This run uses the IHP SG13G2 PDK with a modified .lib file. The gates' delay, capacitance and power values were changed, so the results differ from those of the original IHP SG13G2. The other PDK files (.lef, .gds, wire RC) are unchanged.

--- src/rtl/multicycle_ctrl_pkg.sv ---
// Shared types and constants for the multicycle RV32I control unit.
package multicycle_ctrl_pkg;

    typedef enum logic [2:0] {
        StIdle,
        StFetch,
        StDecode,
        StExec,
        StMem,
        StWb,
        StHalt,
        StFault
    } state_e;

    typedef enum logic [2:0] {
        ClsAlu,
        ClsBranch,
        ClsJump,
        ClsLoad,
        ClsStore,
        ClsSystem,
        ClsIllegal
    } opclass_e;

    localparam logic [1:0] FAULT_NONE    = 2'd0;
    localparam logic [1:0] FAULT_ILLEGAL = 2'd1;
    localparam logic [1:0] FAULT_TIMEOUT = 2'd2;

    localparam logic [6:0] OP_LUI    = 7'b0110111;
    localparam logic [6:0] OP_AUIPC  = 7'b0010111;
    localparam logic [6:0] OP_JAL    = 7'b1101111;
    localparam logic [6:0] OP_JALR   = 7'b1100111;
    localparam logic [6:0] OP_BRANCH = 7'b1100011;
    localparam logic [6:0] OP_LOAD   = 7'b0000011;
    localparam logic [6:0] OP_STORE  = 7'b0100011;
    localparam logic [6:0] OP_IMM    = 7'b0010011;
    localparam logic [6:0] OP_OP     = 7'b0110011;
    localparam logic [6:0] OP_SYSTEM = 7'b1110011;

    localparam logic [1:0] ALU_SRC_REG = 2'd0;
    localparam logic [1:0] ALU_SRC_IMM = 2'd1;
    localparam logic [1:0] ALU_SRC_PC  = 2'd2;
    localparam logic [1:0] ALU_SRC_NPC = 2'd3;

endpackage

--- src/rtl/ctrl_opdecode.sv ---
// Combinational opcode decoder: static datapath controls plus an opclass for sequencing.
module ctrl_opdecode
    import multicycle_ctrl_pkg::*;
(
    input  logic [6:0] op,
    input  logic [2:0] funct3,
    output logic [1:0] alusrc,
    output logic       alusrc_a_zero,
    output logic       jumpsrc,
    output logic [2:0] memsize,
    output opclass_e   opclass
);

    // Map the latched opcode to its static control word; unknown opcodes decode to all-zero.
    always_comb begin
        alusrc        = ALU_SRC_REG;
        alusrc_a_zero = 1'b0;
        jumpsrc       = 1'b0;
        memsize       = 3'b000;
        opclass       = ClsIllegal;
        case (op)
            OP_AUIPC: begin
                alusrc        = ALU_SRC_PC;
                alusrc_a_zero = 1'b1;
                opclass       = ClsAlu;
            end
            OP_LUI: begin
                alusrc        = ALU_SRC_IMM;
                alusrc_a_zero = 1'b1;
                opclass       = ClsAlu;
            end
            OP_IMM: begin
                alusrc  = ALU_SRC_IMM;
                opclass = ClsAlu;
            end
            OP_OP: begin
                opclass = ClsAlu;
            end
            OP_BRANCH: begin
                opclass = ClsBranch;
            end
            OP_JAL: begin
                alusrc        = ALU_SRC_NPC;
                alusrc_a_zero = 1'b1;
                opclass       = ClsJump;
            end
            OP_JALR: begin
                alusrc        = ALU_SRC_NPC;
                alusrc_a_zero = 1'b1;
                jumpsrc       = 1'b1;
                opclass       = ClsJump;
            end
            OP_LOAD: begin
                alusrc  = ALU_SRC_IMM;
                memsize = funct3;
                opclass = ClsLoad;
            end
            OP_STORE: begin
                alusrc  = ALU_SRC_IMM;
                memsize = funct3;
                opclass = ClsStore;
            end
            OP_SYSTEM: begin
                opclass = ClsSystem;
            end
            default: ;
        endcase
    end

endmodule

--- src/rtl/multicycle_ctrl.sv ---
// Multicycle control FSM: FETCH/DECODE/EXEC/MEM/WB with memory handshakes, timeouts,
// sticky halt/fault and a retired-instruction counter.
module multicycle_ctrl
    import multicycle_ctrl_pkg::*;
#(
    parameter int unsigned MEM_TIMEOUT     = 16,
    parameter int unsigned TO_W            = 8,
    parameter int unsigned CNT_W           = 32,
    parameter bit          HALT_ON_ILLEGAL = 1'b1
) (
    input  logic             clk,
    input  logic             reset,
    input  logic [6:0]       instr_op,
    input  logic [2:0]       instr_funct3,
    input  logic             imem_ready,
    input  logic             dmem_ready,
    output logic             imem_req,
    output logic             irwrite,
    output logic             dmem_req,
    output logic             memwrite,
    output logic             memtoreg,
    output logic [2:0]       memsize,
    output logic [1:0]       alusrc,
    output logic             alusrc_a_zero,
    output logic             branch,
    output logic             jump,
    output logic             jumpsrc,
    output logic             regwrite,
    output logic             pcwrite,
    output logic             retire,
    output logic             hlt,
    output logic [1:0]       fault,
    output logic [CNT_W-1:0] instret
);

    localparam bit TimeoutEn = (MEM_TIMEOUT != 0);

    state_e            state_q, state_d;
    logic [6:0]        op_q, op_d;
    logic [2:0]        funct3_q, funct3_d;
    logic [TO_W-1:0]   wait_q, wait_d;
    logic [1:0]        fault_q, fault_d;
    logic [CNT_W-1:0]  instret_q, instret_d;

    logic [1:0]        dec_alusrc;
    logic              dec_a_zero;
    logic              dec_jumpsrc;
    logic [2:0]        dec_memsize;
    opclass_e          dec_class;
    logic              statics_on;
    logic              timeout_hit;

    ctrl_opdecode u_opdecode (
        .op            (op_q),
        .funct3        (funct3_q),
        .alusrc        (dec_alusrc),
        .alusrc_a_zero (dec_a_zero),
        .jumpsrc       (dec_jumpsrc),
        .memsize       (dec_memsize),
        .opclass       (dec_class)
    );

    // Ready in the same cycle as the limit takes priority over the timeout.
    assign timeout_hit = TimeoutEn && (wait_q == TO_W'(MEM_TIMEOUT));

    // Next-state, datapath strobes and static controls.
    always_comb begin
        state_d       = state_q;
        op_d          = op_q;
        funct3_d      = funct3_q;
        wait_d        = wait_q;
        fault_d       = fault_q;
        imem_req      = 1'b0;
        irwrite       = 1'b0;
        dmem_req      = 1'b0;
        memwrite      = 1'b0;
        memtoreg      = 1'b0;
        branch        = 1'b0;
        jump          = 1'b0;
        regwrite      = 1'b0;
        pcwrite       = 1'b0;
        retire        = 1'b0;
        hlt           = 1'b0;
        statics_on    = 1'b0;
        memsize       = 3'b000;
        alusrc        = ALU_SRC_REG;
        alusrc_a_zero = 1'b0;
        jumpsrc       = 1'b0;

        unique case (state_q)
            StIdle: state_d = StFetch;
            StFetch: begin
                imem_req = 1'b1;
                if (imem_ready) begin
                    irwrite  = 1'b1;
                    op_d     = instr_op;
                    funct3_d = instr_funct3;
                    state_d  = StDecode;
                end else if (timeout_hit) begin
                    fault_d = FAULT_TIMEOUT;
                    state_d = StFault;
                end else if (TimeoutEn) begin
                    wait_d = wait_q + TO_W'(1);
                end
            end
            StDecode: begin
                statics_on = 1'b1;
                case (dec_class)
                    ClsIllegal: begin
                        if (HALT_ON_ILLEGAL) begin
                            fault_d = FAULT_ILLEGAL;
                            state_d = StFault;
                        end else begin
                            state_d = StExec;
                        end
                    end
                    ClsSystem: state_d = StHalt;
                    default:   state_d = StExec;
                endcase
            end
            StExec: begin
                statics_on = 1'b1;
                case (dec_class)
                    ClsBranch: begin
                        branch  = 1'b1;
                        pcwrite = 1'b1;
                        retire  = 1'b1;
                        state_d = StFetch;
                    end
                    // Only reachable when illegal opcodes retire as NOPs.
                    ClsIllegal: begin
                        pcwrite = 1'b1;
                        retire  = 1'b1;
                        state_d = StFetch;
                    end
                    ClsLoad, ClsStore: state_d = StMem;
                    default:           state_d = StWb;
                endcase
            end
            StMem: begin
                statics_on = 1'b1;
                dmem_req   = 1'b1;
                memwrite   = (dec_class == ClsStore);
                if (dmem_ready) begin
                    if (dec_class == ClsStore) begin
                        pcwrite = 1'b1;
                        retire  = 1'b1;
                        state_d = StFetch;
                    end else begin
                        state_d = StWb;
                    end
                end else if (timeout_hit) begin
                    fault_d = FAULT_TIMEOUT;
                    state_d = StFault;
                end else if (TimeoutEn) begin
                    wait_d = wait_q + TO_W'(1);
                end
            end
            StWb: begin
                statics_on = 1'b1;
                regwrite   = 1'b1;
                pcwrite    = 1'b1;
                retire     = 1'b1;
                memtoreg   = (dec_class == ClsLoad);
                jump       = (dec_class == ClsJump);
                state_d    = StFetch;
            end
            StHalt:  hlt = 1'b1;
            StFault: hlt = 1'b1;
        endcase

        // Each memory wait phase starts counting from zero.
        if ((state_d != state_q) && ((state_d == StFetch) || (state_d == StMem))) begin
            wait_d = '0;
        end

        if (statics_on) begin
            memsize       = dec_memsize;
            alusrc        = dec_alusrc;
            alusrc_a_zero = dec_a_zero;
            jumpsrc       = dec_jumpsrc;
        end

        instret_d = instret_q + CNT_W'(retire);
    end

    assign fault   = fault_q;
    assign instret = instret_q;

    // State and architectural registers, cleared asynchronously.
    always_ff @(posedge clk or posedge reset) begin
        if (reset) begin
            state_q   <= StIdle;
            op_q      <= '0;
            funct3_q  <= '0;
            wait_q    <= '0;
            fault_q   <= FAULT_NONE;
            instret_q <= '0;
        end else begin
            state_q   <= state_d;
            op_q      <= op_d;
            funct3_q  <= funct3_d;
            wait_q    <= wait_d;
            fault_q   <= fault_d;
            instret_q <= instret_d;
        end
    end

endmodule

--- config.mk ---
export PLATFORM = ihp-sg13g2
export DESIGN_NAME = multicycle_ctrl
export DESIGN_NICKNAME = d
export VERILOG_FILES = /design/src/rtl/multicycle_ctrl_pkg.sv /design/src/rtl/ctrl_opdecode.sv /design/src/rtl/multicycle_ctrl.sv
export SDC_FILE = /design/constraint.sdc
export NUM_CORES = 1
export LEC_CHECK = 0
export BUFFER_PORTS_ARGS = -buffer_cell sg13g2_buf_2
export CELL_PAD_IN_SITES_DETAIL_PLACEMENT = 0
export CELL_PAD_IN_SITES_GLOBAL_PLACEMENT = 2
export CORE_MARGIN = 20
export CORE_UTILIZATION = 28
export CTS_BUF_LIST = sg13g2_buf_8
export DETAILED_ROUTE_END_ITERATION = 6
export LIB_FILES = /design/modified/sg13g2_stdcell_typ_1p20V_25C.lib
export PLACE_DENSITY_LB_ADDON = 0.15
export RECOVER_POWER = 50
export SLEW_MARGIN = 20
export SYNTH_ARGS = -nofsm -noshare
export SYNTH_HDL_FRONTEND = slang
export SYNTH_SLANG_ARGS = --single-unit
--- constraint.sdc ---
create_clock -name clk -period 3.6 [get_ports clk]
set_input_delay 0.36 -clock clk [delete_from_list [all_inputs] [get_ports clk]]
set_output_delay 0.36 -clock clk [all_outputs]
set_load 0.1 [all_outputs]
--- ihp-sg13g2_excerpts/config.mk ---
# From ihp-sg13g2/config.mk (excerpt)
# The design's config.mk overrides what is set with ?=.
export DONT_USE_CELLS += \
sg13g2_lgcp_1 \
sg13g2_sighold \
sg13g2_slgcp_1 \
sg13g2_dfrbp_2
export IO_PLACER_V ?= Metal2
export IO_PLACER_H ?= Metal3
export MIN_ROUTING_LAYER    ?= Metal2
export MAX_ROUTING_LAYER    ?= Metal5
--- ihp-sg13g2_excerpts/tech.lef ---
# From ihp-sg13g2/lef/sg13g2_tech.lef (excerpt)
LAYER Metal2
  TYPE ROUTING ;
  DIRECTION VERTICAL ;
  PITCH 0.48 ;
  WIDTH 0.20 ;
END Metal2
LAYER Metal3
  TYPE ROUTING ;
  DIRECTION HORIZONTAL ;
  PITCH 0.42 ;
  WIDTH 0.20 ;
END Metal3
LAYER Metal4
  TYPE ROUTING ;
  DIRECTION VERTICAL ;
  PITCH 0.48 ;
  WIDTH 0.20 ;
END Metal4
LAYER Metal5
  TYPE ROUTING ;
  DIRECTION HORIZONTAL ;
  PITCH 0.42 ;
  WIDTH 0.20 ;
END Metal5
# From ihp-sg13g2/lef/sg13g2_stdcell.lef (excerpt)
SITE CoreSite
  CLASS CORE ;
  SIZE 0.48 BY 3.78 ;
END CoreSite
--- ihp-sg13g2_excerpts/setRC.tcl ---
# From ihp-sg13g2/setRC.tcl (excerpt)
# kohm/um and pF/um, for estimates until the routed wires are extracted.
set_layer_rc -layer Metal2 -resistance 2.53519E-03 -capacitance 1.69121E-04
set_layer_rc -layer Metal3 -resistance 1.54329E-03 -capacitance 1.82832E-04
set_layer_rc -layer Metal4 -resistance 6.31424E-04 -capacitance 1.66454E-04
set_layer_rc -layer Metal5 -resistance 6.84051E-04 -capacitance 8.57431E-05
set_wire_rc -signal -resistance 2.07259E-03 -capacitance 1.73072E-04
set_wire_rc -clock -resistance 2.48603E-03 -capacitance 1.44812E-04
--- ihp-sg13g2_excerpts/modified/cells.lib ---
/* Modified .lib (not the original IHP SG13G2 values) */
/* An excerpt, not the whole library; the values are the modified ones that the flow read. Cells:
   for some kinds of gate, the type with the most total area after synthesis of run 1. It also
   covers part of the worst setup path after synthesis of run 1. Some of that path's arcs have their
   delay table, with only the index points near the path's slews and loads. Where several tables fit
   an arc's edges, the slowest sets its delay; tables that set no delay on this path are left out.
   Further tables are examples, with their first few index points only. Everything else is left out.
   */
/* /design/modified/sg13g2_stdcell_typ_1p20V_25C.lib (modified) */
library (sg13g2_stdcell_typ_1p20V_25C) {
  delay_model : table_lookup;
  capacitive_load_unit (1,pf);
  leakage_power_unit : "1pW";
  time_unit : "1ns";
  voltage_unit : "1V";
  nom_voltage : 1.2;
  power_lut_template (POWER_7x7ds1) {
    variable_1 : input_transition_time;
    variable_2 : total_output_net_capacitance;
  }
  lu_table_template (TIMING_DELAY_7x7ds1) {
    variable_1 : input_net_transition;
    variable_2 : total_output_net_capacitance;
  }
  power_lut_template (passive_POWER_7x1ds1) {
    variable_1 : input_transition_time;
  }
  cell (sg13g2_a22oi_1) {
    area : 10.8486;
    cell_leakage_power : 113.869;
    pin (Y) {
      direction : "output";
      function : "!((A1*A2)+(B1*B2))";
      timing () {
        related_pin : "A1";
        timing_sense : negative_unate;
        timing_type : combinational;
        cell_rise (TIMING_DELAY_7x7ds1) {
          index_1 ("0.0186, 0.0966");
          index_2 ("0.001, 0.0234, 0.039");
          values ( \
            "0.0492085, 0.16885, 0.250924", \
            "0.0746455, 0.199159, 0.281572" \
          );
        }
      }
    }
    pin (A1) {
      direction : "input";
      capacitance : 0.00285532;
    }
    pin (A2) {
      direction : "input";
      capacitance : 0.00284803;
    }
    pin (B1) {
      direction : "input";
      capacitance : 0.00279484;
    }
    pin (B2) {
      direction : "input";
      capacitance : 0.00277416;
    }
  }
  cell (sg13g2_and2_1) {
    area : 9.072;
    cell_leakage_power : 92.1987;
    pin (X) {
      direction : "output";
      function : "(A*B)";
      timing () {
        related_pin : "A";
        timing_sense : positive_unate;
        timing_type : combinational;
        cell_rise (TIMING_DELAY_7x7ds1) {
          index_1 ("0.0186, 0.0966, 0.174");
          index_2 ("0.001, 0.0234, 0.039");
          values ( \
            "0.0483972, 0.0986099, 0.130513", \
            "0.0718957, 0.122819, 0.154667", \
            "0.087316, 0.138842, 0.170855" \
          );
        }
      }
    }
    pin (A) {
      direction : "input";
      capacitance : 0.00223745;
    }
    pin (B) {
      direction : "input";
      capacitance : 0.00223179;
    }
  }
  cell (sg13g2_buf_4) {
    area : 14.5152;
    pin (X) {
      direction : "output";
      function : "A";
      timing () {
        related_pin : "A";
        timing_sense : positive_unate;
        timing_type : combinational;
        cell_fall (TIMING_DELAY_7x7ds1) {
          index_1 ("0.174, 0.3294");
          index_2 ("0.001, 0.0936");
          values ( \
            "0.107091, 0.164966", \
            "0.137294, 0.199334" \
          );
        }
      }
    }
    pin (A) {
      direction : "input";
      capacitance : 0.003443;
    }
  }
  cell (sg13g2_buf_8) {
    area : 23.5872;
    cell_leakage_power : 644.202;
    pin (X) {
      direction : "output";
      function : "A";
    }
    pin (A) {
      direction : "input";
      capacitance : 0.00796618;
    }
  }
  cell (sg13g2_dfrbpq_1) {
    area : 48.9888;
    cell_leakage_power : 326.73;
    pin (Q) {
      direction : "output";
      function : "IQ";
      timing () {
        related_pin : "CLK";
        timing_sense : non_unate;
        timing_type : rising_edge;
        cell_rise (TIMING_DELAY_7x7ds1) {
          index_1 ("0.0186, 0.0966");
          index_2 ("0.001, 0.0234");
          values ( \
            "0.182885, 0.259221", \
            "0.226843, 0.303851" \
          );
        }
      }
    }
    pin (CLK) {
      direction : "input";
      capacitance : 0.00232653;
      internal_power () {
        rise_power (passive_POWER_7x1ds1) {
          index_1 ("0.0186, 0.0966, 0.174");
          values ( \
            "0.0115991, 0.0111935, 0.0112212" \
          );
        }
      }
    }
    pin (D) {
      direction : "input";
      capacitance : 0.00119248;
    }
    pin (RESET_B) {
      direction : "input";
      capacitance : 0.00427279;
    }
    ff (IQ,IQN) {
      clear : "RESET_B'";
      clocked_on : "CLK";
      next_state : "D";
    }
  }
  cell (sg13g2_inv_1) {
    area : 5.4432;
    cell_leakage_power : 42.2121;
    pin (Y) {
      direction : "output";
      function : "!(A)";
      timing () {
        related_pin : "A";
        timing_sense : negative_unate;
        timing_type : combinational;
        cell_rise (TIMING_DELAY_7x7ds1) {
          index_1 ("0.0186, 0.0966");
          index_2 ("0.001, 0.0234");
          values ( \
            "0.0170687, 0.0704644", \
            "0.0330617, 0.105725" \
          );
        }
      }
    }
    pin (A) {
      direction : "input";
      capacitance : 0.00203589;
    }
  }
  cell (sg13g2_mux2_1) {
    area : 18.144;
    cell_leakage_power : 182.291;
    pin (X) {
      direction : "output";
      function : "(!S*A0)+(S*A1)";
      timing () {
        related_pin : "A0";
        timing_sense : positive_unate;
        timing_type : combinational;
        cell_rise (TIMING_DELAY_7x7ds1) {
          index_1 ("0.0186, 0.0966");
          index_2 ("0.001, 0.0234");
          values ( \
            "0.0567666, 0.107509", \
            "0.0822841, 0.133266" \
          );
        }
      }
    }
    pin (A0) {
      direction : "input";
      capacitance : 0.00216883;
    }
    pin (A1) {
      direction : "input";
      capacitance : 0.00225;
    }
    pin (S) {
      direction : "input";
      capacitance : 0.00393924;
    }
  }
  cell (sg13g2_nand2_1) {
    area : 7.2576;
    cell_leakage_power : 98.3072;
    pin (Y) {
      direction : "output";
      function : "!(A*B)";
    }
    pin (A) {
      direction : "input";
      capacitance : 0.00265506;
    }
    pin (B) {
      direction : "input";
      capacitance : 0.00273987;
    }
  }
  cell (sg13g2_nand4_1) {
    area : 10.8864;
    pin (Y) {
      direction : "output";
      function : "!(A*B*C*D)";
      timing () {
        related_pin : "C";
        timing_sense : negative_unate;
        timing_type : combinational;
        cell_fall (TIMING_DELAY_7x7ds1) {
          index_1 ("0.0186, 0.0966, 0.174, 0.3294, 0.6408, 1.263, 2.5074");
          index_2 ("0.001, 0.0234");
          values ( \
            "0.0855249, 0.277683", \
            "0.113227, 0.31007", \
            "0.132584, 0.338224", \
            "0.161176, 0.38879", \
            "0.199632, 0.474995", \
            "0.249866, 0.609919", \
            "0.329979, 0.810643" \
          );
        }
      }
    }
    pin (A) {
      direction : "input";
      capacitance : 0.00264135;
    }
    pin (B) {
      direction : "input";
      capacitance : 0.00276951;
    }
    pin (C) {
      direction : "input";
      capacitance : 0.00278674;
    }
    pin (D) {
      direction : "input";
      capacitance : 0.00275939;
    }
  }
  cell (sg13g2_nor2b_1) {
    area : 9.072;
    cell_leakage_power : 149.797;
    pin (Y) {
      direction : "output";
      function : "!(A+!B_N)";
    }
    pin (A) {
      direction : "input";
      capacitance : 0.00266037;
    }
    pin (B_N) {
      direction : "input";
      capacitance : 0.002062;
    }
  }
  cell (sg13g2_nor3_2) {
    area : 16.3296;
    pin (Y) {
      direction : "output";
      function : "!(A+B+C)";
      timing () {
        related_pin : "B";
        timing_sense : negative_unate;
        timing_type : combinational;
        cell_rise (TIMING_DELAY_7x7ds1) {
          index_1 ("0.0186, 0.0966");
          index_2 ("0.001, 0.0468");
          values ( \
            "0.0646975, 0.269395", \
            "0.0892436, 0.298488" \
          );
        }
      }
    }
    pin (A) {
      direction : "input";
      capacitance : 0.00524132;
    }
    pin (B) {
      direction : "input";
      capacitance : 0.00523414;
    }
    pin (C) {
      direction : "input";
      capacitance : 0.00507038;
    }
  }
  cell (sg13g2_o21ai_1) {
    area : 9.072;
    cell_leakage_power : 122.841;
    pin (Y) {
      direction : "output";
      function : "!((A1+A2)*B1)";
      timing () {
        related_pin : "A1";
        timing_sense : negative_unate;
        timing_type : combinational;
        cell_rise (TIMING_DELAY_7x7ds1) {
          index_1 ("0.0186, 0.0966");
          index_2 ("0.108, 0.18, 0.3");
          values ( \
            "0.917432, 1.4798, 2.41843", \
            "0.954724, 1.51773, 2.45643" \
          );
        }
      }
      internal_power () {
        related_pin : "B1";
        rise_power (POWER_7x7ds1) {
          index_1 ("0.0186, 0.0966");
          index_2 ("0.001, 0.0234, 0.039");
          values ( \
            "0.0012946, 0.00168719, 0.00168136", \
            "0.00117737, 0.00150676, 0.00153655" \
          );
        }
      }
    }
    pin (A1) {
      direction : "input";
      capacitance : 0.00249495;
    }
    pin (A2) {
      direction : "input";
      capacitance : 0.00247204;
    }
    pin (B1) {
      direction : "input";
      capacitance : 0.00237513;
    }
  }
  cell (sg13g2_or2_1) {
    area : 9.072;
    cell_leakage_power : 74.6817;
    pin (X) {
      direction : "output";
      function : "(A+B)";
      timing () {
        related_pin : "A";
        timing_sense : positive_unate;
        timing_type : combinational;
        cell_rise (TIMING_DELAY_7x7ds1) {
          index_1 ("0.0186, 0.0966, 0.174");
          index_2 ("0.001, 0.0234, 0.039");
          values ( \
            "0.0597487, 0.129681, 0.17572", \
            "0.0991422, 0.16963, 0.215725", \
            "0.124547, 0.195956, 0.242008" \
          );
        }
      }
    }
    pin (A) {
      direction : "input";
      capacitance : 0.00199969;
    }
    pin (B) {
      direction : "input";
      capacitance : 0.00186067;
    }
  }
  cell (sg13g2_xnor2_1) {
    area : 14.5152;
    cell_leakage_power : 157.761;
    pin (Y) {
      direction : "output";
      function : "!(A^B)";
      timing () {
        related_pin : "B";
        timing_sense : positive_unate;
        timing_type : combinational;
        when : "A";
        cell_fall (TIMING_DELAY_7x7ds1) {
          index_1 ("0.174, 0.3294");
          index_2 ("0.001, 0.0234");
          values ( \
            "0.134728, 0.237133", \
            "0.166919, 0.272175" \
          );
        }
      }
      internal_power () {
        related_pin : "B";
        rise_power (POWER_7x7ds1) {
          index_1 ("0.0186, 0.0966");
          index_2 ("0.001, 0.0234");
          values ( \
            "0.00612509, 0.00609963", \
            "0.00586545, 0.00598684" \
          );
        }
      }
    }
    pin (A) {
      direction : "input";
      capacitance : 0.00539692;
    }
    pin (B) {
      direction : "input";
      capacitance : 0.00488478;
    }
  }
}
The following results are with the modified .lib, not the original.
Use of the excerpt's cells after synthesis of run 1
cells by type
  library cell                   number  total area (um^2)
  dfrbpq_1                       55      2,694.4
  xnor2_1                        23      333.8
  o21ai_1                        21      190.5
  nand2_1                        24      174.2
  and2_1                         17      154.2
  mux2_1                         8       145.2
  nor2b_1                        12      108.9
  a22oi_1                        10      108.5
  nand4_1                        9       98.0
  buf_8                          3       70.8
  inv_1                          13      70.8
  buf_4                          3       43.5
  or2_1                          4       36.3
  nor3_2                         1       16.3
  types not in the excerpt (20)  86      899.9
  total                          289     5,145.3

Slew, load and delay along the worst setup path after synthesis of run 1
OpenSTA, ideal clock, no wires.

start of the path
  path type = register to register
  clock arrival at the launching flip-flop = 0.0000 ns

arcs
  library cell  pins      edge in and out  input slew (ns)  load (pF)  arc delay (ns)  arrival at the output (ns)
  dfrbpq_1      CLK -> Q  rise -> rise     0.0000           0.0228     0.2464          0.2464
  nor2b_1       B_N -> Y  rise -> rise     0.1178           0.0130     0.1818          0.4282
  nand2_1       B -> Y    rise -> fall     0.1246           0.0070     0.1021          0.5302
  o21ai_1       A1 -> Y   fall -> rise     0.0695           0.1123     0.9754          1.5057
  nand4_1       C -> Y    rise -> fall     1.2630           0.0033     0.2868          1.7925
  buf_4         A -> X    fall -> fall     0.2234           0.0284     0.1342          1.9267
  nor3_2        B -> Y    fall -> rise     0.0379           0.0163     0.1395          2.0662
  nand4_1       C -> Y    rise -> fall     0.1600           0.0049     0.1643          2.2305
  xnor2_1       B -> Y    fall -> fall     0.1780           0.0012     0.1365          2.3670

end of the path
  arrival = 2.3670 ns
  data required time = 3.4341 ns
  setup slack = 1.0672 ns

The following results are with the modified .lib, not the original.
==> results.yml, run 1 <==
detailed_routing:
  drtPass1Iterations: 4
  wl_metal2_um: 5090
  wl_per_cell_um: 27.4
  dr_wl_metal3_um: 5030
  route.detailed.drc: 0
  viasPerCell: 5.90
  dr_total_vias: 2189
  antenna_left: 0
  drt-initial-drc-count: 71
  wirelength_um: 10200
  route.metal4.wl_um: 35
run_status:
  status: "finished, final reports clean"
worst_setup_path:
  regToRegSetupSlack_ns: 1.28
  critPathMaxFanout: 8
  required_ns: 3.57
  arrival_ns: 2.30
  crit_type: "reg -> reg"
  endpoint_kind: "register"
  worst_setup_path_start_kind: "register"
grt:
  antenna_found_initial: 0
  gr-usage-all-layers_pct: 4.64
  grt_overflow: 0
  grt_max_degree: 9
  grt_pass1_wl_um: 16000
  grt_pass1_vias: 2369
clock_network:
  clk_path_buf_depth: 2
  post_cts_resized: 0
  cts_tree: "done"
  cts_setup_buffers: 0
  clockRootBuffer: "buf_8"
  clock_latency_ns: 0.14
  cts.sink_count: 55
  path_clk_slew_ns: 0.03
  cts_hold_buf: 0
  cts_made_buffers: 9
  cts-htree-levels: 3
sta:
  finalSetupViolations: 0
  timing.final.ws_setup_ns: 1.28
  rsz0062_at_grt: "false"
  fin_skew_ns: 0.00291
  tns_ns: 0
  max_freq_mhz: 430
  max_slew.worst_pin.slew_ns: 0.525
  drv_fanout: 0
  finalHoldViolations: 0
  period_minus_slack_ns: 2.32
  final.period_utilization_pct: 64.5
  slew_headroom_pct: 79.1
  maxSlewViolCount: 0
pwr:
  total_power_w: 0.00206
  power.density_nw_per_um2: 351
  power.leakage_nw: 591
  vdd_ir_drop_max_mv: 3.57
floorplanning:
  die_h_um: 176
  rows: 35
  die_w_um: 176
  dieArea_um2: 30800
  ios: 66
  start_util_pct: 28.7
  core_area_um2: 17900
  taps: 0
synth:
  seq_area_frac_synth_pct: 52.4
  netlist.area_leader.share_pct: 52.4
  synthFlopType: "dfrbpq_1"
  yosys.area.top_type: "dfrbpq_1"
  synth_common_cells: "dfrbpq_1 (55), nand2_1 (24), xnor2_1 (23)"
  syn_nets: 303
  ys_ff_latch: 55
  ys_warn_count: 1
  avgSynthCellArea_um2: 17.8
  synth_cell_types: 34
  synth_area_leaders: "dfrbpq_1 (52%), xnor2_1 (6.5%), o21ai_1 (3.7%)"
  syn_inst: 289
  syn_area_um2: 5150
  synth_most_common_cell: "dfrbpq_1"
cells_and_area:
  post-route-util_pct: 32.8
  fillers: 1206
  diodes: 0
  synthToLayoutAreaGrowth_pct: 14.1
  nets: 386
  drive_above_1_share_pct: 12.7
  stdcell_count: 371
placed_design:
  hpwl_um: 8120
  place_congestion: 0.506
  port_buffers: 65
  place_inst: 361
  dpl_worst_slack_ns: 1.28
worst_hold_path:
  hold_class: "reg -> reg"
job:
  maxCapViolCount: 0
## metal layers
layer | share of wire, % | GRT usage (%)
Metal4 | 0.34 | 0
Metal2 | 50 | 10.8
Metal5 | 0 | 0
Metal3 | 50 | 8.04
## cells in the final DEF, fill, tap and decap left out, drive strengths merged, types with 10 or more instances in the layout
cell / count
xnor2: 23
nand2b: 13
buf: 90
nor2: 13
nand3: 12
nand2: 24
o21ai: 21
nor2b: 13
and2: 17
dfrbpq: 55
a22oi: 10
inv: 14
xor2: 11
## critical path, cell delays in order (launching register included)
cell and delay [ns]:
dfrbpq_1 0.30, and2_1 0.13, nand4_1 0.33, nor2b_1 0.15
nand4_1 0.09, nand4_1 0.19, a221oi_1 0.49, nand2b_2 0.28
o21ai_1 0.18
## cell families (layout without fill, tap and decap cells)
family                    after synthesis  count (layout)  synth area share (%)
muxes                                   9               9                  3.21
AOI/OAI and AO/OA                      43              43                  8.17
DFF                                    55              55                  52.4
buffers and inverters                  22             104                  4.02
xor gates and xnor gates               34              34                  9.59
and+or+nand+nor                       126             126                  22.6
## metrics by stage
stage | instance area [µm²] | hold slack (ns)
floorplan | 5150 | 0.298
global placement | 5720 | 0.309
detailed placement | 5720 | 0.311
CTS | 5930 | 0.321
global route | 5870 | 0.334
finish | 5870 | 0.316
## final cells by class
| class | instances | area, µm² | share of cell area (%) |
|---|---|---|---|
| Clock buffer | 9 | 212 | 3.62 |
| Clock inverter | 1 | 5.44 | 0.0927 |
| Inverter | 13 | 70.8 | 1.21 |
| Multi-Input combinational cell | 212 | 2240 | 38.2 |
| Sequential cell | 55 | 2690 | 45.9 |
| Timing Repair Buffer | 81 | 642 | 10.9 |
## where the power goes
group          switching (W)  total (W)  internal (W)
sequential         0.0000715    0.00111       0.00104
clock               0.000129   0.000306      0.000176
combinational       0.000458   0.000647      0.000189
total               0.000658    0.00206       0.00140
## state kept, by name, indices dropped and copies added (netlist names)
signal,cells
fault,2
funct3_q,3
op_q,7
instret,32
state_q,3
wait_q,8
## path summary, 6_finish.rpt
kind / startpoint / to / depth (start not counted)
max in group asynchronous: reset / state_q[0]$_DFF_PP0_ / 7
worst min-delay path: instret[31]$_DFF_PP0_ / instret[31]$_DFF_PP0_ / 1
worst max-delay path: op_q[5]$_DFFE_PP0P_ / wait_q[5]$_DFFE_PP0P_ / 8
min in group asynchronous: reset / instret[24]$_DFF_PP0_ / 2
worst max register to register: op_q[5]$_DFFE_PP0P_ / wait_q[5]$_DFFE_PP0P_ / 8
worst min register to register: instret[31]$_DFF_PP0_ / instret[31]$_DFF_PP0_ / 1
Power figures use the tool's default switching activity.
==> inputs of run 2 (changes only) <==
==> constraint.sdc (replaced) <==
create_clock -name clk -period 2.3 [get_ports clk]
set_input_delay 0.23 -clock clk [delete_from_list [all_inputs] [get_ports clk]]
set_output_delay 0.23 -clock clk [all_outputs]
set_load 0.1 [all_outputs]
The following results are with the modified .lib, not the original.
==> run 2 against run 1 <==
- count of clock-buffer cells in the layout stayed put
- critical path depth did not move
- clock skew is 0.00064 ns higher
- setup slack got worse by 0.87 ns
- sequential power up 56%
- global-route usage about the same
- register-to-register slack got worse by 0.87 ns
- sequential cell count unchanged
- sequential share of layout area shrank 0.59 points
- die area is the same
- cell count rose by 3.0%
- total power up 59%
- largest cell class unchanged
==> results.yml, run 2 (synthesized netlist as in run 1, its figures left out) <==
run_status:
  status: "finished, final reports clean"
pwr:
  p_switching_w: 0.00106
  vdd_ir_drop_max_mv: 3.48
  swShare_pct: 32.3
  power.density_nw_per_um2: 551
  power.leakage_nw: 586
  clockPowerShare_pct: 15.4
  p_int_w: 0.00222
  power_frac_seq_pct: 52.9
  pwr-share-comb_pct: 31.7
worst_hold_path:
  hold_class: "in -> reg"
  min_path_cells: 2
  holdPathEnd: "op_q[5]$_DFFE_PP0P_"
  holdCritStartpoint: "instr_op[5]"
placed_design:
  placed_area_um2: 5760
  hpwl_um: 8140
  port_buffers: 65
  place_congestion: 0.492
  dpl_worst_slack_ns: 0.400
grt:
  grt_pass1_vias: 2369
  grt_util_metal4_pct: 0
  gr-usage-all-layers_pct: 4.62
  grt.busiest_layer: "Metal2"
  antenna_found_initial: 0
  grt_overflow: 0
  use_metal3_pct: 7.16
  grt_max_degree: 9
  gr-usage-metal2_pct: 11.9
  grt_pass1_wl_um: 16000
floorplanning:
  core_area_um2: 17900
  die_h_um: 176
  start_util_pct: 28.7
  taps: 0
  rows: 35
  dieArea_um2: 30800
  die_w_um: 176
  ios: 66
worst_setup_path:
  worst_setup_path_start_kind: "register"
  r2r_end: "instret[31]$_DFF_PP0_"
  startpoint: "op_q[0]$_DFFE_PP0P_"
  required_ns: 2.30
  endpoint_kind: "register"
  arrival_ns: 1.89
  r2r_cells: 8
  crit_type: "reg -> reg"
  regToRegSetupSlack_ns: 0.41
  critPathMaxFanout: 5
  r2r_start: "op_q[0]$_DFFE_PP0P_"
detailed_routing:
  antenna_left: 0
  drt-initial-drc-count: 93
  wirelength_um: 10400
  wl_per_cell_um: 27.2
  route.detailed.drc: 0
  viasPerCell: 5.81
  drtPass1Iterations: 4
  dr_total_vias: 2218
clock_network:
  cts_hold_buf: 0
  cts-htree-levels: 3
  clk_path_buf_depth: 2
  clock_latency_ns: 0.14
  path_clk_slew_ns: 0.03
  cts_setup_buffers: 0
  cts_made_buffers: 9
  clockRootBuffer: "buf_8"
  cts_tree: "done"
  cts.sink_count: 55
  post_cts_resized: 0
cells_and_area:
  stdcell_area_um2: 5950
  layout_common_cells: "dfrbpq_1 (54), buf_1 (53), buf_2 (33), nand2_1 (24), xnor2_1 (23)"
  post-route-util_pct: 33.2
  nets: 391
  diodes: 0
  drive_above_1_share_pct: 13.6
  largest_register_ffs: 32
  final_common_cell: "dfrbpq_1"
  synthToLayoutAreaGrowth_pct: 15.6
job:
  maxCapViolCount: 0
sta:
  final.period_utilization_pct: 82.1
  period_minus_slack_ns: 1.89
  rsz0062_at_grt: "false"
  max_freq_mhz: 529
  finalSetupViolations: 0
  drv_fanout: 0
  finalHoldViolations: 0
  fin_skew_ns: 0.00355
  max_slew.worst_pin.slew_ns: 0.394
  maxSlewViolCount: 0
  timing.final.ws_setup_ns: 0.411
  slew_headroom_pct: 84.3
[run 2: cell types whose count changed in the layout (fill, tap and decap cells not counted), sizes merged]
cell,delta
inv,+6
buf,+5
[run 2: stage by stage]
step	power, W	hold slack, ns	TNS [ns]	instances
5_1_grt	0.00343	0.234	0	382
3_3_place_gp	0.00282	0.307	0	366
3_5_place_dp	0.00280	0.309	0	366
4_1_cts	0.00332	0.237	0	382
6_report	0.00328	0.248	0	382
2_1_floorplan	0.00259	0.298	-0.490	289
[run 2: worst max-delay path, cell delays in order (launching register included)]
cell	delay, ns
dfrbpq_1	0.24
nand3b_1	0.23
nor4_2	0.17
o21ai_1	0.10
o21ai_1	0.11
nand4_1	0.37
nor3_2	0.22
nand4_1	0.19
xnor2_1	0.12
[run 2: area by class of cell]
| type | count | area (µm²) |
|---|---|---|
| clock buffers | 9 | 212 |
| flip-flops and latches | 55 | 2700 |
| clock inverters | 7 | 38.1 |
| inverters | 13 | 70.8 |
| multi-input cells | 212 | 2250 |
| repair buffers | 86 | 684 |
| fillers | 1220 | 12000 |
[run 2: power by group through the flow]
stage          Sequential, W  Combinational, W  Clock, W
2_1_floorplan        0.00189          0.000708         0
3_3_place_gp         0.00174           0.00108         0
3_5_place_dp         0.00175           0.00106         0
4_1_cts              0.00174           0.00106  0.000526
5_1_grt              0.00175           0.00112  0.000562
6_report             0.00173           0.00104  0.000505
[run 2: layer usage]
layer	share of wire, %	routed length (µm)
Metal2	57	5930
Metal3	42	4410
Metal4	0.35	36
Metal5	0	0
[run 2: how the worst max path moves through the flow]
stage,endpoint,slack (ns),cells past startpoint
5_1_grt,instret[21]$_DFF_PP0_,0.22,8
3_5_place_dp,instret[31]$_DFF_PP0_,0.40,8
3_3_place_gp,instret[31]$_DFF_PP0_,0.44,8
4_1_cts,instret[31]$_DFF_PP0_,0.39,8
2_1_floorplan,instret[31]$_DFF_PP0_,-0.13,10
6_report,instret[31]$_DFF_PP0_,0.41,8
==> inputs of run 3 (changes only) <==
--- a/config.mk
+++ b/config.mk
@@ -5,6 +5,7 @@
 export SDC_FILE = /design/constraint.sdc
 export NUM_CORES = 1
 export LEC_CHECK = 0
+export ABC_AREA = 1
 export BUFFER_PORTS_ARGS = -buffer_cell sg13g2_buf_2
 export CELL_PAD_IN_SITES_DETAIL_PLACEMENT = 0
 export CELL_PAD_IN_SITES_GLOBAL_PLACEMENT = 2
==> constraint.sdc (replaced) <==
create_clock -name clk -period 1.6 [get_ports clk]
set_input_delay 0.16 -clock clk [delete_from_list [all_inputs] [get_ports clk]]
set_output_delay 0.16 -clock clk [all_outputs]
set_load 0.1 [all_outputs]
The following results are with the modified .lib, not the original.
==> run 3 against run 2 <==
- final area increased by 18%
- critical path type unchanged
- non-clock buffer count increased by 123
- setup slack got worse by 1.2 ns
- register-to-register slack got worse by 1.2 ns
- the flow now finishes with violations (negative setup slack)
- total power decreased by 17%
- synthesized area decreased by 3.3%
==> results.yml, run 3 <==
cells_and_area:
  diodes: 0
  nets: 553
  drive_above_1_share_pct: 25.9
  final_common_cell: "buf_1"
  layout_common_cells: "buf_1 (138), buf_2 (67), inv_1 (60), dfrbpq_1 (51), nor2_1 (47)"
  largest_register_ffs: 32
  synthToLayoutAreaGrowth_pct: 41.4
  fillers: 1134
clock_network:
  cts_tree: "done"
  cts.sink_count: 55
  clock_latency_ns: 0.15
  cts_made_buffers: 9
  clk_path_buf_depth: 2
  clockRootBuffer: "buf_8"
  cts_hold_buf: 0
  path_clk_slew_ns: 0.03
  cts-htree-levels: 3
sta:
  tns_ns: -11.29
  slew_headroom_pct: 85.3
  fin_skew_ns: 0.00388
  finalSetupViolations: 26
  final.period_utilization_pct: 150
  finalHoldWorstSlack_ns: 0.181
  max_freq_mhz: 418
  drv_fanout: 0
  period_minus_slack_ns: 2.39
  rsz0062_at_grt: "true"
  maxSlewViolCount: 0
  max_slew.worst_pin.slew_ns: 0.368
  finalHoldViolations: 0
  timing.final.ws_setup_ns: -0.794
pwr:
  power.density_nw_per_um2: 388
  vdd_ir_drop_max_mv: 6.96
  pwr-share-comb_pct: 2.7
  power_frac_seq_pct: 70.7
  p_int_w: 0.00237
  total_power_w: 0.00273
  power.leakage_nw: 507
  p_switching_w: 0.000365
  clockPowerShare_pct: 26.7
  swShare_pct: 13.4
placed_design:
  port_buffers: 65
  hpwl_um: 8810
  place_congestion: 0.521
detailed_routing:
  viasPerCell: 4.91
  antenna_left: 0
  route.detailed.drc: 0
  wl_per_cell_um: 21.0
  wirelength_um: 11400
  drt-initial-drc-count: 77
  dr_total_vias: 2669
  drtPass1Iterations: 4
floorplanning:
  rows: 34
  die_w_um: 173
  dieArea_um2: 30000
  core_area_um2: 17100
  taps: 0
  ios: 66
  die_h_um: 173
  start_util_pct: 29.1
worst_setup_path:
  endpoint_kind: "register"
  critPathMaxStageDelay_ns: 0.22
  path_buf_inv: 3
  r2r_end: "instret[28]$_DFF_PP0_"
  crit_type: "reg -> reg"
  r2r_cells: 22
  worst_setup_path_start_kind: "register"
  r2r_start: "op_q[4]$_DFFE_PP0P_"
  path_cells: "nor2_1 -> and3_2 -> nand2_2 -> nor2_2 -> nor2_2 -> nor2b_2 -> nor3_2 -> nand4_1 -> nor3_2 -> nand4_1 -> buf_2 -> nor3_2 -> nand3_1 -> nor3_2 -> nand3_1 -> buf_2 -> nor2_2 -> nand2_2 -> nor3_2 -> nand4_1 -> buf_1 -> and2_1"
  arrival_ns: 2.41
  critPathMaxFanout: 4
  required_ns: 1.62
  cp_slowest_cell: "dfrbpq_2"
  crit_path_frequent_cell: "nor3_2"
  regToRegSetupSlack_ns: -0.79
  path_delay_family: "simple AND/OR/NAND/NOR gates"
synth:
  syn_nets: 335
  yosys.area.top_type: "dfrbpq_1"
  syn_inst: 321
  synthFlopType: "dfrbpq_1"
  synth_cell_types: 29
  seq_area_frac_synth_pct: 54.2
  ys_ff_latch: 55
  netlist.area_leader.share_pct: 54.2
  synth_common_cells: "inv_1 (57), nor2_1 (57), dfrbpq_1 (55)"
  synth_area_leaders: "dfrbpq_1 (54%), nor2_1 (8.3%), inv_1 (6.2%)"
  ys_warn_count: 1
  avgSynthCellArea_um2: 15.5
  syn_area_um2: 4980
worst_hold_path:
  hold_class: "in -> reg"
  min_path_cells: 3
  holdPathEnd: "funct3_q[0]$_DFFE_PP0P_"
  holdCritStartpoint: "instr_funct3[0]"
job:
  maxCapViolCount: 0
grt:
  grt_overflow: 0
  gr-usage-all-layers_pct: 5.37
  grt_max_degree: 9
  grt_pass1_vias: 2954
  grt.busiest_layer: "Metal2"
  gr-usage-metal2_pct: 13.1
  use_metal3_pct: 8.68
  antenna_found_initial: 0
  grt_util_metal4_pct: 0.195
  grt_pass1_wl_um: 18500
run_status:
  status: "finished with violations"
  violations: "negative setup slack"
## run 3: cell types whose count changed after synthesis, sizes merged, moves of 7 or more
cell,change
nor3,+12
nand2,+7
nor2,+51
buf,-7
xor2,-8
nand2b,-13
and2,-11
inv,+48
xnor2,-13
## run 3: worst reg2reg max path: cells and delay by family, from the launching register on
kind / cells / stage delay, ns
buffers and inverters: 3 / 0.27
DFF: 1 / 0.22
and+or+nand+nor: 19 / 1.75
## run 3: repair_timing
| action | 4_1_cts | 5_1_grt |
|---|---|---|
| gates resized for setup | 32 | 20 |
| pin swaps | 12 | 14 |
| setup buffers | 68 | 12 |
| setup endpoints to repair | 27 | 36 |
## run 3: how the worst max path moves through the flow
stage	start	to	slack, ns	depth (start not counted)
after floorplan	state_q[2]$_DFF_PP0_	instret[31]$_DFF_PP0_	-1.32	19
after global placement	op_q[2]$_DFFE_PP0P_	instret[28]$_DFF_PP0_	-0.77	20
after detailed placement	op_q[3]$_DFFE_PP0P_	instret[28]$_DFF_PP0_	-0.83	20
after CTS	op_q[3]$_DFFE_PP0P_	instret[30]$_DFF_PP0_	-0.75	20
after global routing	op_q[0]$_DFFE_PP0P_	instret[28]$_DFF_PP0_	-1.02	23
final	op_q[4]$_DFFE_PP0P_	instret[28]$_DFF_PP0_	-0.79	22
## run 3: per-layer routing
metal | vias to the layer above | routed length (µm)
Metal1 | 1507 | -
Metal2 | 1140 | 6190
Metal3 | 22 | 5170
Metal4 | 0 | 91
Metal5 | - | 0
## run 3: logic make-up after synthesis
family | synth area share (%)
AOI/OAI and AO/OA | 7.00
DFF | 54.2
muxes | 1.46
buffers and inverters | 7.18
and+or+nand+nor | 26.4
xor gates and xnor gates | 3.79
## run 3: area by class of cell
type	instances	area [µm²]	area share, %
clock buffers	9	212	3.02
multi-input cells	203	2050	29.1
flip-flops and latches	55	2700	38.4
inverters	61	350	4.98
clock inverters	7	38.1	0.542
repair buffers	209	1690	24.0
## run 3: metrics by stage
step | cells | worst slack [ns] | utilization, % | cell area (µm²)
5_1_grt | 544 | -1.02 | 41.2 | 7030
6_report | 544 | -0.794 | 41.2 | 7030
3_3_place_gp | 485 | -0.767 | 36.9 | 6310
2_1_floorplan | 321 | -1.32 | - | 4980
3_5_place_dp | 485 | -0.825 | 36.9 | 6310
4_1_cts | 546 | -0.748 | 40.9 | 6990
## run 3: power by group through the flow
stage / clock network [W] / logic [W] / registers, W
detailed placement: 0 / 0.0000727 / 0.00194
global route: 0.000807 / 0.0000823 / 0.00193
floorplan: 0 / 0.0000256 / 0.00195
CTS: 0.000759 / 0.0000747 / 0.00193
finish: 0.000728 / 0.0000733 / 0.00193
global placement: 0 / 0.0000731 / 0.00194
